==> config.mk <==
export PLATFORM = ihp-sg13g2
export DESIGN_NAME = cache_line_responder
export DESIGN_NICKNAME = d
export VERILOG_FILES = /design/src/rtl/cache_pkg.sv /design/src/rtl/cache_line_array.sv /design/src/rtl/cache_line_responder.sv
export SDC_FILE = /design/constraint.sdc
export NUM_CORES = 2
export LEC_CHECK = 0
export BUFFER_PORTS_ARGS = -buffer_cell sg13g2_buf_2
export CAP_MARGIN = 10
export CORE_AREA = 22 22 832 835
export CTS_CLUSTER_DIAMETER = 30
export CTS_CLUSTER_SIZE = 6
export DETAILED_ROUTE_END_ITERATION = 7
export DIE_AREA = 0 0 854 857
export PLACE_DENSITY = 0.58
export SLEW_MARGIN = 20
export SYNTH_ARGS = -nofsm -noshare
export SYNTH_HDL_FRONTEND = slang
export SYNTH_SLANG_ARGS = --single-unit
==> constraint.sdc <==
create_clock -name i_clk -period 2.25 [get_ports i_clk]
set_input_delay 0.45 -clock i_clk [delete_from_list [all_inputs] [get_ports i_clk]]
set_output_delay 0.45 -clock i_clk [all_outputs]
set_load 0.005 [all_outputs]
==> src/rtl/cache_pkg.sv <==
// Shared geometry, state encoding and address-field helpers for the cache line responder.
// Every width in the cache is derived from the four geometry constants below.
package cache_pkg;

  localparam int ADDR_W = 16;
  localparam int DATA_W = 32;
  localparam int LINES  = 16;
  localparam int WPL    = 4;

  localparam int OFF_W  = $clog2(WPL);
  localparam int IDX_W  = $clog2(LINES);
  localparam int TAG_W  = ADDR_W - IDX_W - OFF_W;

  typedef logic [ADDR_W-1:0] addr_t;
  typedef logic [DATA_W-1:0] data_t;
  typedef logic [TAG_W-1:0]  tag_t;
  typedef logic [IDX_W-1:0]  idx_t;
  typedef logic [OFF_W-1:0]  off_t;

  typedef enum logic [1:0] {
    IDLE  = 2'd0,
    FILL  = 2'd1,
    WRITE = 2'd2
  } state_e;

  function automatic tag_t get_tag(input addr_t addr);
    return addr[ADDR_W-1:IDX_W+OFF_W];
  endfunction

  function automatic idx_t get_idx(input addr_t addr);
    return addr[IDX_W+OFF_W-1:OFF_W];
  endfunction

  function automatic off_t get_off(input addr_t addr);
    return addr[OFF_W-1:0];
  endfunction

endpackage

==> src/rtl/cache_line_array.sv <==
// Direct-mapped storage: per-line tag and valid bit plus WPL data words per line.
// One registered write port (a data word and/or tag+valid), one combinational read port.
module cache_line_array
  import cache_pkg::*;
(
  input  logic  i_clk,
  input  logic  i_rst_n,
  input  logic  word_we,
  input  logic  meta_we,
  input  idx_t  w_idx,
  input  off_t  w_off,
  input  data_t w_data,
  input  tag_t  w_tag,
  input  logic  w_valid,
  input  idx_t  r_idx,
  input  off_t  r_off,
  output tag_t  r_tag,
  output logic  r_valid,
  output data_t r_data
);

  logic [LINES-1:0] valid_q;
  tag_t             tag_q  [LINES];
  data_t            data_q [LINES*WPL];

  // NOTE: only the valid bits are reset; tags and data are plain storage with no
  // reset so they map onto RAM, and a cleared valid bit already hides their contents.
  always_ff @(posedge i_clk) begin
    if (meta_we) tag_q[w_idx] <= w_tag;
    if (word_we) data_q[{w_idx, w_off}] <= w_data;
  end

  // NOTE: sequential state is always assigned with <= so every register samples
  // the pre-edge values of its inputs regardless of statement order.
  always_ff @(posedge i_clk or negedge i_rst_n) begin
    if (!i_rst_n) begin
      valid_q <= '0;
    end else if (meta_we) begin
      valid_q[w_idx] <= w_valid;
    end
  end

  assign r_tag   = tag_q[r_idx];
  assign r_valid = valid_q[r_idx];
  assign r_data  = data_q[{r_idx, r_off}];

endmodule

==> src/rtl/cache_line_responder.sv <==
// Memory-side responder for the cache controller: lookup, line refill over a multi-beat
// req/ack burst, and write-through/no-allocate writes.
module cache_line_responder
  import cache_pkg::*;
(
  input  logic              i_clk,
  input  logic              i_rst_n,
  input  logic              i_start,
  input  logic              i_wr,
  input  logic [ADDR_W-1:0] i_addr,
  input  logic [DATA_W-1:0] i_wdata,
  input  logic              i_modify,
  output logic              o_hit,
  output logic [DATA_W-1:0] o_rdata,
  output logic              o_stall,
  output logic              o_wr_done,
  output logic              o_mem_req,
  output logic              o_mem_wr,
  output logic [ADDR_W-1:0] o_mem_addr,
  output logic [DATA_W-1:0] o_mem_wdata,
  input  logic              i_mem_ack,
  input  logic [DATA_W-1:0] i_mem_rdata
);

  state_e state_q, state_d;
  addr_t  addr_q;
  data_t  wdata_q;
  logic   wr_q;
  off_t   beat_q, beat_d;
  logic   wr_done_q, wr_done_d;
  logic   latch_en;

  logic   word_we, meta_we, w_valid;
  off_t   w_off;
  data_t  w_data;
  tag_t   r_tag;
  logic   r_valid;
  data_t  r_data;
  logic   hit;

  cache_line_array u_array (
    .i_clk   (i_clk),
    .i_rst_n (i_rst_n),
    .word_we (word_we),
    .meta_we (meta_we),
    .w_idx   (get_idx(addr_q)),
    .w_off   (w_off),
    .w_data  (w_data),
    .w_tag   (get_tag(addr_q)),
    .w_valid (w_valid),
    .r_idx   (get_idx(addr_q)),
    .r_off   (get_off(addr_q)),
    .r_tag   (r_tag),
    .r_valid (r_valid),
    .r_data  (r_data)
  );

  assign hit     = r_valid && (r_tag == get_tag(addr_q));
  assign o_hit   = hit;
  assign o_rdata = hit ? r_data : '0;

  // NOTE: every signal driven here gets a default before the case statement, so no
  // path leaves a value unassigned and no latch is inferred.
  always_comb begin
    state_d   = state_q;
    beat_d    = beat_q;
    wr_done_d = 1'b0;
    latch_en  = 1'b0;
    word_we   = 1'b0;
    meta_we   = 1'b0;
    w_valid   = 1'b0;
    w_off     = get_off(addr_q);
    w_data    = wdata_q;

    unique case (state_q)
      IDLE: begin
        // A refill request takes priority and leaves the latched address untouched.
        if (i_modify) begin
          state_d = FILL;
          beat_d  = '0;
          meta_we = 1'b1;
          w_valid = 1'b0;
        end else if (i_start) begin
          latch_en = 1'b1;
          if (i_wr) state_d = WRITE;
        end
      end
      FILL: begin
        if (i_mem_ack) begin
          word_we = 1'b1;
          w_off   = beat_q;
          w_data  = i_mem_rdata;
          beat_d  = beat_q + off_t'(1);
          if (beat_q == off_t'(WPL - 1)) begin
            meta_we = 1'b1;
            w_valid = 1'b1;
            state_d = IDLE;
          end
        end
      end
      WRITE: begin
        if (i_mem_ack) begin
          word_we   = hit;
          wr_done_d = 1'b1;
          state_d   = IDLE;
        end
      end
      default: state_d = IDLE;
    endcase
  end

  always_ff @(posedge i_clk or negedge i_rst_n) begin
    if (!i_rst_n) begin
      state_q   <= IDLE;
      addr_q    <= '0;
      wdata_q   <= '0;
      wr_q      <= 1'b0;
      beat_q    <= '0;
      wr_done_q <= 1'b0;
    end else begin
      state_q   <= state_d;
      beat_q    <= beat_d;
      wr_done_q <= wr_done_d;
      if (latch_en) begin
        addr_q  <= i_addr;
        wdata_q <= i_wdata;
        wr_q    <= i_wr;
      end
    end
  end

  // Memory port is decoded straight from the state register so a reset drops the request at once.
  always_comb begin
    o_stall     = 1'b0;
    o_mem_req   = 1'b0;
    o_mem_wr    = 1'b0;
    o_mem_addr  = '0;
    o_mem_wdata = '0;
    unique case (state_q)
      FILL: begin
        o_stall    = 1'b1;
        o_mem_req  = 1'b1;
        o_mem_addr = {get_tag(addr_q), get_idx(addr_q), beat_q};
      end
      WRITE: begin
        o_stall     = 1'b1;
        o_mem_req   = 1'b1;
        o_mem_wr    = wr_q;
        o_mem_addr  = addr_q;
        o_mem_wdata = wdata_q;
      end
      default: ;
    endcase
  end

  assign o_wr_done = wr_done_q;

endmodule

==> impl_results.md <==
* Run status: finished, violations left
* Failing checks: fanout limit, setup timing
* Syn Inst Count at 6784
* Largest cells by area after synthesis: dfrbpq_1, mux2_1, mux4_1
* Final worst slack at -1.02 ns
* Die area at 0.732 mm²
* Dpl cell area at 0.229 mm²
* Leak Pwr at 26300 nW
* Setup crit end kind: output port
* Util after Layout at 43.1%
* Gr usage total at 8.30%
* Top-level I/O count at 171
* Root Buffer: buf_16
* Hold_ws at 0.255 ns
* First-pass GRT wire length at 673000 µm
* Via-to-Cell Ratio at 5.84
* Storage cell area at 0.112 mm²
* TritonCTS clock tree: done
* Tcrit/Tclk final at 145%
* Die width at 854 µm
* Ys flop type: dfrbpq_1
* DP HPWL at 362000 µm
* Vias at 67700
* Number of global-route vias before repair at 74100
* Sink Count at 2278
* Initial DRC count at 3379
* Top-count cell post-synth: mux2_1
* DRC at 0
* Pwr/cell area at 752 mW/mm²
* PnR Total Power at 212 mW
* Synth top cells by count: mux2_1, dfrbpq_1, mux4_1, buf_1, buf_8
* Sequential-to-total area share from yosys stat at 56.9%
* Achievable Freq at 0.306 GHz
* Multi-input gate area at 0.0737 mm²
* # setup viols final at 2091
* Share of post-route cells with drive strength above 1 at 23.0%
* Syn. warnings at 1
* Wire length on Metal4 at 10200 µm
* Tmin final at 3.27 ns
* Grt total ovfl at 0
* Hold WC Path Type: input pin to register
* Fin cells at 11600
* Critical path class: register to output port
* Total CTS buffers at 882
* Metal2 Wirelength at 251000 µm
* Final Skew at 0.0549 ns
* Gpl congestion at 0.487
* Die Height at 857 µm
* Setup tns final at -850.71 ns
* Sw frac at 21.7%
* Crit path required time at 1.80 ns
* Dpl cells at 9953
* Clock latency at the later pin of the worst-skew pair at 0.57 ns
* Routed WL at 483000 µm
* Slew Viols, Final at 0
* Synthesized area at 0.196 mm²
* Slew @ Worst Pin at 0.557 ns
* Layout area overhead at 43.7%
* # rows at 214
* # Taps at 0
* WL Metal3 at 221000 µm
* Max_slew headroom at 77.8%
* Hold Path Depth at 4
* Combinational power share at 23.5%
* CTS clk-pin slew, worst paths at 0.02 ns
* Final #Nets at 11200
* Initial antenna violation count at 10
* Final Cell Area at 0.282 mm²
* Largest net degree at the start of global routing at 17
* Largest area contributor in the netlist: dfrbpq_1
* Part of the power in registers at 36.7%
* CTS H-tree depth at 7
* DRT Pass-1 Iters at 7
* DRT antenna net count at 0
* FILL cells at 35800
* Setup slack at placement at -1.20 ns
* Max-cap violations at 0
* Startpoint types: register
* Max-fanout violation count at 4
* CP Max Fanout at 7
* CTS Buffer Depth at 5
* Clock power share at 39.8%
* Fin. Hold Viols at 0
* Net load switching power at 46.1 mW
* Register bit total from synthesis at 2278
* Avg Inst Size Synth at 28.9 µm²
* Crit path arrival time at 2.82 ns
* Synth top area share at 56.9%
* WL/cell at 41.6 µm
* Synth cell types at 38
* Path depth of the worst reg2reg path at 18
* Unrepaired setup endpoints after global routing: true
* Core area at 0.655 mm²
* Initial core utilization at 30.0%
* IR drop worst, VDD at 29.3 mV
* Pint at 166 mW
* IO Port Bufs at 170
cells in the final DEF, fill, tap and decap left out, types with 4 or more instances in the layout:
cell type	synthesis	routed
mux4_1	633	633
nor4_2	3	4
xor2_1	6	6
buf_4	74	285
o21ai_1	60	60
nor2_2	2	12
a21o_2	0	4
dlygate4sd3_1	0	49
a21oi_1	72	49
inv_1	18	201
nor2b_1	20	11
nand2b_1	15	14
buf_8	192	488
dfrbpq_1	2278	2272
nor2b_2	0	9
nand3_1	17	17
buf_2	105	436
inv_4	2	17
xnor2_1	9	9
buf_1	435	609
inv_2	2	195
nand4_1	5	5
nor3_1	51	50
a21oi_2	9	32
tiehi	1	2208
buf_16	28	1171
and2_1	70	69
mux2_1	2393	2390
a21o_1	13	9
nor2_1	74	64
nand2_1	71	71
a221oi_1	30	30
dfrbpq_2	0	6
a22oi_1	79	79
repair_timing:
| action | CTS | global route |
|---|---|---|
| setup endpoints to repair | 2176 | 2128 |
| pin swaps | 31 | 38 |
| hold buffers | 49 | 0 |
| hold endpoints to repair | 50 | 0 |
| setup buffers | 46 | 146 |
| gates cloned | 0 | 0 |
| resized for setup | 191 | 219 |
flip-flops by register name (all words and copies together) (netlist names):
name / count
wdata_q: 32
addr_q: 16
wr_q: 1
beat_q: 2
state_q: 2
u_array.data_q: 2048
o_wr_done: 1
u_array.tag_q: 160
u_array.valid_q: 16
per-layer routing:
layer	GRT usage, %	part of all wire [%]	up-vias
Metal5	0.0128	0.14	-
Metal4	0.344	2.1	49
Metal3	14.0	46	924
Metal2	19.3	52	32100
Metal1	-	-	34700
path summary, 6_finish.rpt:
path                                      from                     end  slack [ns]
setup / recovery                     addr_q[0]              o_rdata[1]       -1.02
hold / removal                        i_modify              state_q[0]        0.26
setup reg to reg                     addr_q[2]  u_array.data_q[60][28]       -0.58
hold reg to reg            u_array.tag_q[3][2]     u_array.tag_q[3][2]        0.29
max in group asynchronous              i_rst_n             wdata_q[14]        1.28
min in group asynchronous              i_rst_n              state_q[1]        0.37
area by class of cell:
cell class                 instances  share of cell area [%]
antenna                            2                 0.00386
clock buffer                    1015                    15.7
clock inverter                   392                   0.910
inverter                          22                  0.0521
multi-input combinational       3649                    26.1
sequential                      2278                    39.6
tie                             2208                    5.68
timing repair buffer            2023                    12.0
cells by family after synthesis:
family                    Yosys count  share of synthesized area (%)
xor gates and xnor gates           15                          0.111
buffers and inverters             856                           5.67
muxes                            3026                           34.4
DFF                              2278                           56.9
AOI/OAI and AO/OA                 263                           1.42
other                               1                        0.00370
and+or+nand+nor                   345                           1.51
critical path, cell delays in order, from the launching register on:
cell and delay [ns]:
dfrbpq_2 0.20, buf_16 0.09, buf_1 0.23, buf_16 0.15
mux4_1 0.25, mux2_1 0.17, a22oi_1 0.23, a21oi_1 0.15
o21ai_1 0.16, o21ai_1 0.31, buf_4 0.16, nor2b_1 0.07
buf_2 0.08
power by group through the flow:
stage	sequential [mW]	clock [mW]	combinational (mW)
global placement	77.5	0	47.8
CTS	77.8	84.6	49.7
floorplan	76.1	0	31.5
detailed placement	78.2	0	48.3
finish	77.8	84.4	50.0
global route	78.7	86.9	53.0
Note: power is estimated with default switching activity, not from simulation.
